`src/rtl/encoder_pkg.sv`:
```
`default_nettype none
// ============================================================================
// Module   : encoder_pkg
// Purpose  : Shared types, constants and the priority-encode helper for the
//            front-panel keypad encoder.
// Contents : BCD_W, NUM_KEYS, DEFAULT_DEBOUNCE_CYCLES, KEY_WORD_W,
//            state_t {IDLE, PRESSED}, key_word_t {none, code}, KEY_NONE,
//            prio_encode()
// Revision : 1.0 - initial release
// ============================================================================
package encoder_pkg;

  localparam int BCD_W                   = 4;
  localparam int NUM_KEYS                = 10;
  localparam int DEFAULT_DEBOUNCE_CYCLES = 20;
  localparam int KEY_WORD_W              = BCD_W + 1;

  typedef enum logic [0:0] {
    IDLE    = 1'b0,
    PRESSED = 1'b1
  } state_t;

  // Encoded key word: 'none' set means no key is present; 'code' is then 0.
  typedef struct packed {
    logic             none;
    logic [BCD_W-1:0] code;
  } key_word_t;

  localparam key_word_t KEY_NONE = key_word_t'({1'b1, {BCD_W{1'b0}}});

  // Lowest set index wins. Scanning from the top down lets the lowest
  // index overwrite any higher one found earlier.
  function automatic key_word_t prio_encode(input logic [NUM_KEYS-1:0] keys);
    key_word_t w;
    w = KEY_NONE;
    for (int i = NUM_KEYS - 1; i >= 0; i--) begin
      if (keys[i]) begin
        w.none = 1'b0;
        w.code = BCD_W'(i);
      end
    end
    return w;
  endfunction

endpackage
`default_nettype wire

```
`src/rtl/key_debouncer.sv`:
```
`default_nettype none
// ============================================================================
// Module   : key_debouncer
// Purpose  : Stable-count filter on the encoded {none, code} key word. The
//            output follows the input only after the input has been sampled
//            unchanged on CYCLES consecutive edges; any change restarts the
//            count.
// Ports    : clk      - system clock, rising edge
//            resetn   - synchronous active-low reset
//            i_clear  - synchronous clear: output forced to "none", count 0
//            i_word   - encoded key word from the priority encoder
//            o_word   - filtered key word (registered)
// Revision : 1.0 - initial release
// ============================================================================
module key_debouncer
  import encoder_pkg::*;
#(
  parameter int CYCLES = DEFAULT_DEBOUNCE_CYCLES
) (
  input  logic                  clk,
  input  logic                  resetn,
  input  logic                  i_clear,
  input  logic [KEY_WORD_W-1:0] i_word,
  output logic [KEY_WORD_W-1:0] o_word
);

  localparam int             CNT_W   = $clog2(CYCLES + 1);
  localparam logic [CNT_W-1:0] CNT_MAX = CNT_W'(CYCLES);

  logic [KEY_WORD_W-1:0] r_prev;
  logic [KEY_WORD_W-1:0] r_out;
  logic [CNT_W-1:0]      r_cnt;
  logic [CNT_W-1:0]      w_cnt_next;

  // r_cnt is the number of consecutive samples equal to r_prev. A new value
  // counts as its own first sample; the count saturates at CNT_MAX.
  always_comb begin
    w_cnt_next = r_cnt;
    if (i_word != r_prev) begin
      w_cnt_next = CNT_W'(1);
    end else if (r_cnt != CNT_MAX) begin
      w_cnt_next = r_cnt + CNT_W'(1);
    end
  end

  always_ff @(posedge clk) begin
    if (!resetn) begin
      r_prev <= KEY_NONE;
      r_cnt  <= '0;
      r_out  <= KEY_NONE;
    end else if (i_clear) begin
      r_prev <= KEY_NONE;
      r_cnt  <= '0;
      r_out  <= KEY_NONE;
    end else begin
      r_prev <= i_word;
      r_cnt  <= w_cnt_next;
      // Reaching the threshold on this sample accepts the current input.
      if (w_cnt_next == CNT_MAX) begin
        r_out <= i_word;
      end
    end
  end

  assign o_word = r_out;

endmodule
`default_nettype wire

```
`src/rtl/encoder.sv`:
```
`default_nettype none
// ============================================================================
// Module   : encoder
// Purpose  : Keypad encoder for the microwave front panel. Synchronizes the
//            ten one-hot digit keys, priority encodes them to BCD, optionally
//            debounces, and issues a single active-low load strobe per press.
// Config   : ENCODER_DEBOUNCE_EN - when defined, a key_debouncer stage of
//            DEBOUNCE_CYCLES sits between the priority encoder and the state
//            logic; otherwise every synchronized change is used directly.
// Ports    : clk      - 1 kHz system clock, rising edge
//            resetn   - synchronous active-low reset
//            key      - key[i]=1 means digit i pressed (asynchronous)
//            enablen  - active-low enable; 1 treats all keys as released
//            d        - BCD code of the last accepted digit (0-9)
//            loadn    - active-low one-cycle strobe on an accepted press
//            pressed  - high while an accepted key is held
// Revision : 1.0 - initial release
// ============================================================================
module encoder
  import encoder_pkg::*;
#(
  parameter int DEBOUNCE_CYCLES = DEFAULT_DEBOUNCE_CYCLES
) (
  input  logic                clk,
  input  logic                resetn,
  input  logic [NUM_KEYS-1:0] key,
  input  logic                enablen,
  output logic [BCD_W-1:0]    d,
  output logic                loadn,
  output logic                pressed
);

  if (DEBOUNCE_CYCLES < 1) begin : g_bad_debounce_cycles
    $error("encoder: DEBOUNCE_CYCLES must be at least 1");
  end

  logic [NUM_KEYS-1:0] r_sync1;
  logic [NUM_KEYS-1:0] r_sync2;
  logic [NUM_KEYS-1:0] w_keys_gated;
  key_word_t           w_enc;
  key_word_t           w_filt;

  state_t              r_state;
  state_t              w_state_next;
  logic [BCD_W-1:0]    r_d;
  logic [BCD_W-1:0]    w_d_next;
  logic                r_loadn;
  logic                w_loadn_next;
  logic                r_pressed;
  logic                w_pressed_next;

  // Two-flop synchronizer for the asynchronous key lines.
  always_ff @(posedge clk) begin
    if (!resetn) begin
      r_sync1 <= '0;
      r_sync2 <= '0;
    end else begin
      r_sync1 <= key;
      r_sync2 <= r_sync1;
    end
  end

  assign w_keys_gated = enablen ? '0 : r_sync2;
  assign w_enc        = prio_encode(w_keys_gated);

`ifdef ENCODER_DEBOUNCE_EN
  logic [KEY_WORD_W-1:0] w_filt_word;

  // Disabling also clears any count in progress, so a key still held when
  // enablen falls must pass a full stable window before it is accepted.
  key_debouncer #(
    .CYCLES (DEBOUNCE_CYCLES)
  ) u_key_debouncer (
    .clk     (clk),
    .resetn  (resetn),
    .i_clear (enablen),
    .i_word  (w_enc),
    .o_word  (w_filt_word)
  );

  assign w_filt = key_word_t'(w_filt_word);
`else
  assign w_filt = w_enc;
`endif

  // Acceptance state register and registered outputs.
  always_ff @(posedge clk) begin
    if (!resetn) begin
      r_state   <= IDLE;
      r_d       <= '0;
      r_loadn   <= 1'b1;
      r_pressed <= 1'b0;
    end else begin
      r_state   <= w_state_next;
      r_d       <= w_d_next;
      r_loadn   <= w_loadn_next;
      r_pressed <= w_pressed_next;
    end
  end

  // Only the IDLE -> PRESSED transition loads d and strobes. A change from
  // one key to another (including release and new press in one sample)
  // never passes through "none", so it stays in PRESSED with d held.
  always_comb begin
    w_state_next   = r_state;
    w_d_next       = r_d;
    w_loadn_next   = 1'b1;
    w_pressed_next = r_pressed;
    case (r_state)
      IDLE: begin
        if (!w_filt.none) begin
          w_state_next   = PRESSED;
          w_d_next       = w_filt.code;
          w_loadn_next   = 1'b0;
          w_pressed_next = 1'b1;
        end
      end
      PRESSED: begin
        if (w_filt.none) begin
          w_state_next   = IDLE;
          w_pressed_next = 1'b0;
        end
      end
      default: begin
        w_state_next   = IDLE;
        w_pressed_next = 1'b0;
      end
    endcase
  end

  assign d       = r_d;
  assign loadn   = r_loadn;
  assign pressed = r_pressed;

endmodule
`default_nettype wire

```
`config.mk`:
```
export PLATFORM = ihp-sg13g2
export DESIGN_NAME = encoder
export DESIGN_NICKNAME = d
export VERILOG_FILES = /design/src/rtl/encoder_pkg.sv /design/src/rtl/key_debouncer.sv /design/src/rtl/encoder.sv
export SDC_FILE = /design/constraint.sdc
export NUM_CORES = 1
export LEC_CHECK = 0
export ABC_AREA = 1
export BUFFER_PORTS_ARGS = -buffer_cell sg13g2_buf_2
export CORE_AREA = 18 18 110 113
export CTS_CLUSTER_DIAMETER = 80
export CTS_CLUSTER_SIZE = 5
export DETAILED_ROUTE_END_ITERATION = 12
export DIE_AREA = 0 0 128 131
export PLACE_DENSITY = 0.48
export SLEW_MARGIN = 20
export SYNTH_ARGS = -nofsm -noshare
export SYNTH_HDL_FRONTEND = slang
export SYNTH_HIERARCHICAL = 1
export SYNTH_SLANG_ARGS = --single-unit
```
`constraint.sdc`:
```
create_clock -name clk -period 1.1 [get_ports clk]
set_input_delay 0 -clock clk [delete_from_list [all_inputs] [get_ports clk]]
set_output_delay 0 -clock clk [all_outputs]
set_load 0.02 [all_outputs]
```
==> out/metrics.yaml, run 1 <==
worst_hold_path:
  holdCritPathClass: "in2reg"
  hp-start: "resetn"
die:
  die_h_um: 131
  nWellTaps: 0
  initial_utilization: 0.2459
  core_mm2: 0.008317
  placementRows: 24
  die_w_um: 128
  ios: 19
  dieArea_mm2: 0.01677
drt:
  avgRoutedWirePerCell_um: 13.63
  drt-metal2-wl_mm: 1.278
  detail-route-antenna-nets: 0
  drc: 0
  via_per_inst: 4.166
  dr.pass1.iters: 4
  num_vias: 779
  wirelength_mm: 2.549
  drt_iter0_markers: 28
  wl_metal4_um: 8
  metal3RoutedLength_mm: 1.262
clock_network:
  clk_latency_ps: 200
  root_buffer: "buf_4"
  clk_path_buf_depth: 2
  clock-sinks: 27
  tritoncts: "done"
  path_clk_slew_ps: 50
  htree_levels: 2
  cts-buffers-inserted: 5
pwr:
  p_switching_mw: 0.2971
  power_frac_comb: 0.082
  power_frac_seq: 0.724
  swShare: 0.1543
  clockPowerShare: 0.194
  p_leak_nw: 359.1
  power_mw: 1.926
  power_density_mw_per_mm2: 712.5
  p_int_mw: 1.629
  ir_drop_uv: 4647
layout:
  area_delta_synth_final_pct: 32.21
  drive_gt1_frac: 0.1925
  antenna_cells: 0
  nNetsFinal: 201
worst_setup_path:
  worstRegToRegCells: 9
  regToRegEndpoint: "d[2]"
  reg2reg_from: "r_sync2[4]"
  required_ps: 1180
  arrival_ps: 970
  cp-end-kind: "flop"
  start_kind: "flop"
  path_class: "reg2reg"
  crit_path_max_fanout: 5
  rrSetupSlack_ps: 210
  cp-endpoint: "d[2]"
  crit_start: "r_sync2[4]"
status:
  status: "completed"
timing:
  fin_setup_tns_ps: 0
  fmax_mhz: 1119
  timing.final.max_slew_violations: 0
  rsz0062_at_grt: "false"
  worst_slew_pin_slew_ps: 152.8
  period_minus_slack_ps: 893.3
  setup-violations-final: 0
  whs_ps: 109.8
  period_share: 0.8121
  clock_skew_ps: 9.165
  hold_viol: 0
  drv_fanout: 0
  relSlewSlack: 0.9391
grt:
  grt_pass1_wl_mm: 4.327
  grt_pass1_vias: 791
  track_usage: 0.02336
  grt_max_degree: 9
  grt.overflow.total: 0
  antenna_found_initial: 0
yosys:
  yosysSeqAreaShare: 0.6469
  syn_inst: 123
  syn-cell-area_mm2: 0.002045
  avgSynthCellArea_um2: 16.62
  ys_ff_latch: 27
  ys_types: 14
  ys_warn_count: 3
placed_design:
  gp_congestion: 0.4907
  hpwl_mm: 1.819
  portBuffers: 18
run:
  max_cap_viol_count: 0
## synth_stat cells, drive strengths merged
cell | n | area share
buf | 3 | 0.011
a21oi | 6 | 0.027
nand3b | 1 | 0.0062
nor2 | 10 | 0.043
nand3 | 1 | 0.0044
o21ai | 3 | 0.013
dfrbpq | 27 | 0.65
nand2 | 42 | 0.16
tiehi | 1 | 0.0035
inv | 29 | 0.084
## power by group through the flow
stage	sequential [mW]	combinational (mW)	clock (mW)
6_report	1.40	0.158	0.373
5_1_grt	1.40	0.180	0.434
4_1_cts	1.39	0.158	0.398
3_5_place_dp	1.41	0.128	0
3_3_place_gp	1.41	0.128	0
2_1_floorplan	1.42	0.0738	0
## critical path, stage by stage (launching register included)
cell	delay [ps]
dfrbpq_1	190
nor2_1	90
nor2_1	60
nor2_2	70
nand2_2	70
nor2_2	80
nor2_2	70
inv_2	40
nand2_1	40
a21oi_1	60
## cells by family after synthesis
| kind of cell | synth area share |
|---|---|
| AOI/OAI and AO/OA | 0.03993 |
| buffers and inverters | 0.09494 |
| DFF | 0.6469 |
| other | 0.003549 |
| and+or+nand+nor | 0.2147 |
## layout make-up
| type | count | area, µm² |
|---|---|---|
| Fill cell | 566 | 5614 |
| Sequential cell | 27 | 1323 |
| Multi-Input combinational cell | 63 | 520.7 |
| Timing Repair Buffer | 35 | 413.7 |
| Tie cell | 27 | 196.0 |
| Inverter | 29 | 172.4 |
| Clock buffer | 5 | 72.58 |
| Clock inverter | 1 | 5.443 |
## layer usage
metal   part of all wire  up-vias  track usage
Metal5                 0        -            0
Metal4            0.0031        0            0
Metal3              0.50        2      0.04293
Metal2              0.50      299      0.05100
Metal1                 -      478            -
## per-stage QoR
step           cell area [µm²]  cells  utilization  setup WS (ps)
2_1_floorplan             2234    149            -          300.4
3_3_place_gp              2397    167       0.2882          241.1
3_5_place_dp              2397    167       0.2882          231.8
4_1_cts                   2703    187       0.3250          212.3
5_1_grt                   2703    187       0.3250          84.56
6_report                  2703    187       0.3250          206.7
## flip-flops by register name, indices dropped and copies added (netlist names)
| name | flops |
|---|---|
| r_sync1 | 10 |
| r_state | 1 |
| loadn | 1 |
| pressed | 1 |
| d | 4 |
| r_sync2 | 10 |
## placed cells by master (no fill, tap or decap), types with 4 or more instances in the layout
cell type      Yosys  final
nand2_1           35     35
inv_1             27     28
dfrbpq_1          27     27
tiehi              1     27
buf_2              0     18
dlygate4sd3_1      0     14
nand2_2            7      7
a21oi_1            6      6
nor2_1             6      6
buf_4              0      5
nor2_2             4      4
## worst min-delay path by stage
| stage | end | slack (ps) | cells after the start |
|---|---|---|---|
| after floorplan | r_sync1[0] | 80 | 2 |
| after global placement | r_sync1[6] | 150 | 3 |
| after detailed placement | r_sync1[5] | 150 | 3 |
| after CTS | r_sync1[5] | 110 | 4 |
| after global routing | r_sync1[4] | 130 | 4 |
| final | r_sync1[5] | 110 | 4 |
## what timing repair did
| action | in CTS | in global routing |
|---|---|---|
| endpoints found under the hold margin | 10 | 0 |
| setup buffers | 0 | 0 |
| hold buffers | 14 | 0 |
| resized for setup | 0 | 0 |
Power figures use the tool's default switching activity.
==> inputs of run 2 (changes only) <==
--- a/config.mk
+++ b/config.mk
@@ -5,13 +5,13 @@
 export SDC_FILE = /design/constraint.sdc
 export NUM_CORES = 1
 export LEC_CHECK = 0
-export ABC_AREA = 1
+export ABC_AREA = 0
 export BUFFER_PORTS_ARGS = -buffer_cell sg13g2_buf_2
-export CORE_AREA = 18 18 110 113
+export CORE_AREA = 18 18 108 111
 export CTS_CLUSTER_DIAMETER = 80
 export CTS_CLUSTER_SIZE = 5
 export DETAILED_ROUTE_END_ITERATION = 12
-export DIE_AREA = 0 0 128 131
+export DIE_AREA = 0 0 126 129
 export PLACE_DENSITY = 0.48
 export SLEW_MARGIN = 20
 export SYNTH_ARGS = -nofsm -noshare
==> constraint.sdc (replaced) <==
create_clock -name clk -period 0.9 [get_ports clk]
set_input_delay 0 -clock clk [delete_from_list [all_inputs] [get_ports clk]]
set_output_delay 0 -clock clk [all_outputs]
set_load 0.02 [all_outputs]
==> run 2 against run 1 <==
  * Clock skew fell by 3.8 ps
  * Register-to-register slack lost 190 ps
  * Via count fell by 5.1%
  * Largest power group unchanged
  * Setup slack got worse by 190 ps
  * Core utilization about the same
  * Maximum frequency increased by 1.2%
  * First-iteration DRC count did not move
  * Critical path depth down 4
==> out/metrics.yaml, run 2 <==
status:
  status: "completed"
drt:
  dr.pass1.iters: 4
  drc: 0
  via_per_inst: 4.506
  wl_metal4_um: 85
  avgRoutedWirePerCell_um: 16.06
  drt-metal2-wl_mm: 1.348
  num_vias: 739
  metal3RoutedLength_mm: 1.200
  wirelength_mm: 2.634
  detail-route-antenna-nets: 0
  drt_iter0_markers: 28
clock_network:
  root_buffer: "buf_4"
  tritoncts: "done"
  cts-buffers-inserted: 5
  clock-sinks: 27
  path_clk_slew_ps: 50
  htree_levels: 2
  clk_latency_ps: 190
  clk_path_buf_depth: 2
grt:
  grt.overflow.total: 0
  grt_max_degree: 9
  grt_pass1_wl_mm: 4.377
  track_usage: 0.02558
  grt_pass1_vias: 750
  antenna_found_initial: 0
yosys:
  synthTopCellsByArea: "dfrbpq_1, and2_1, nor2_1, o21ai_1, nor4_2"
  ys_ff_latch: 27
  avgSynthCellArea_um2: 20.86
  yosys.area.top_type_share: 0.6820
  synth_most_common_cell: "dfrbpq_1"
  syn_inst: 93
  syn-cell-area_mm2: 0.001940
  synthTopCellsByCount: "dfrbpq_1, and2_1, nor2_1, inv_1, o21ai_1"
  synth_top_area_cell: "dfrbpq_1"
  yosysSeqAreaShare: 0.6820
  ys_types: 23
  synth_ff_type: "dfrbpq_1"
  ys_warn_count: 3
timing:
  whs_ps: 70.42
  period_share: 0.9810
  worst_slew_pin_slew_ps: 139.0
  drv_fanout: 0
  relSlewSlack: 0.9446
  rsz0062_at_grt: "true"
  period_minus_slack_ps: 882.9
  setup-violations-final: 0
  timing.final.max_slew_violations: 0
  clock_skew_ps: 5.347
  fmax_mhz: 1133
  hold_viol: 0
die:
  die_h_um: 129
  initial_utilization: 0.2382
  dieArea_mm2: 0.01625
  placementRows: 24
  ios: 19
  nWellTaps: 0
  core_mm2: 0.008143
  die_w_um: 126
placed_design:
  portBuffers: 18
  hpwl_mm: 2.073
  gp_congestion: 0.4621
  dpl-instance-area_mm2: 0.002335
  dp_cells: 143
worst_setup_path:
  path_class: "reg2reg"
  required_ps: 970
  crit_path_max_fanout: 3
  arrival_ps: 960
  cp-end-kind: "flop"
  start_kind: "flop"
  rrSetupSlack_ps: 20
layout:
  regArea_mm2: 0.001332
  final_cells: 164
  mostFrequentLayoutCells: "tiehi, and2_1, dfrbpq_1"
  drive_gt1_frac: 0.2134
  nFillCells: 543
  multi_input_area_um2: 564.3
  finish.instance_area_mm2: 0.002644
  area_delta_synth_final_pct: 36.30
  final_common_cell: "tiehi"
  antenna_cells: 0
  nNetsFinal: 178
pwr:
  power_density_mw_per_mm2: 880.7
  ir_drop_uv: 4610
  p_leak_nw: 355.3
run:
  max_cap_viol_count: 0
worst_hold_path:
  holdCritPathClass: "in2reg"
-- run 2: changes by cell type after synthesis, moves of 2 or more --
cell	change
o21ai_1	+2
nand2_1	-34
nor4_2	+2
inv_1	-22
nor2_1	+2
nand2_2	-6
nor3_1	+2
a21oi_1	-3
and2_1	+24
nor2_2	-4
-- run 2: timing repair --
item                                    in CTS  in global routing
cloned                                       0                  0
hold buffers                                12                  0
endpoints found under the hold margin       12                  0
setup buffers                                2                  1
endpoints found under the setup margin       2                  3
gates resized for setup                      1                  5
pin swaps                                    6                  5
-- run 2: area by class of cell --
cell class,instances,share of cell area
Timing Repair Buffer,42,0.1688
Multi-Input combinational cell,57,0.2135
Clock buffer,5,0.02745
Clock inverter,1,0.002059
Inverter,5,0.01030
Sequential cell,27,0.5038
Tie cell,27,0.07412
-- run 2: path summary, 6_finish.rpt --
check / from / end / cells past startpoint
setup reg to reg: r_sync2[6] / pressed / 5
setup / recovery: r_sync2[6] / pressed / 5
hold / removal: enablen / pressed / 4
hold reg to reg: r_sync1[3] / r_sync2[3] / 1
-- run 2: worst max-delay path: stages, from the launching register on --
cell and delay (ps):
dfrbpq_2 190, nor4_2 150, and2_2 150, a21oi_2 80
o21ai_1 110, a21oi_1 90
-- run 2: cell families (layout without fill, tap and decap cells) --
group / count (synthesis) / count (layout) / synth area share
AOI/OAI and AO/OA: 11 / 11 / 0.05798
buffers and inverters: 8 / 53 / 0.02526
DFF: 27 / 27 / 0.6820
muxes: 1 / 1 / 0.009355
other: 1 / 27 / 0.003742
and+or+nand+nor: 45 / 45 / 0.2217
-- run 2: power by group --
| part | internal [mW] | switching, mW | total [mW] |
|---|---|---|---|
| combinational | 0.103 | 0.0824 | 0.186 |
| clock | 0.209 | 0.236 | 0.445 |
| sequential | 1.68 | 0.0163 | 1.70 |
| total | 1.99 | 0.335 | 2.33 |
-- run 2: layer usage --
metal   vias to the layer above  GRT usage  share of wire
Metal1                      438          -              -
Metal2                      286    0.06174           0.51
Metal3                       15    0.04237           0.46
Metal4                        0  0.0009124          0.032
Metal5                        -          0              0
-- run 2: metrics by stage --
stage               worst slack [ps]    util  setup TNS (ps)  power, mW
finish                         17.06  0.3246               0      2.328
global route                  -71.18  0.3246          -113.1      2.426
CTS                            1.561  0.3224               0      2.352
detailed placement           -0.2453  0.2868         -0.2453      1.865
global placement               22.44  0.2868               0      1.864
floorplan                      6.544       -               0      1.809
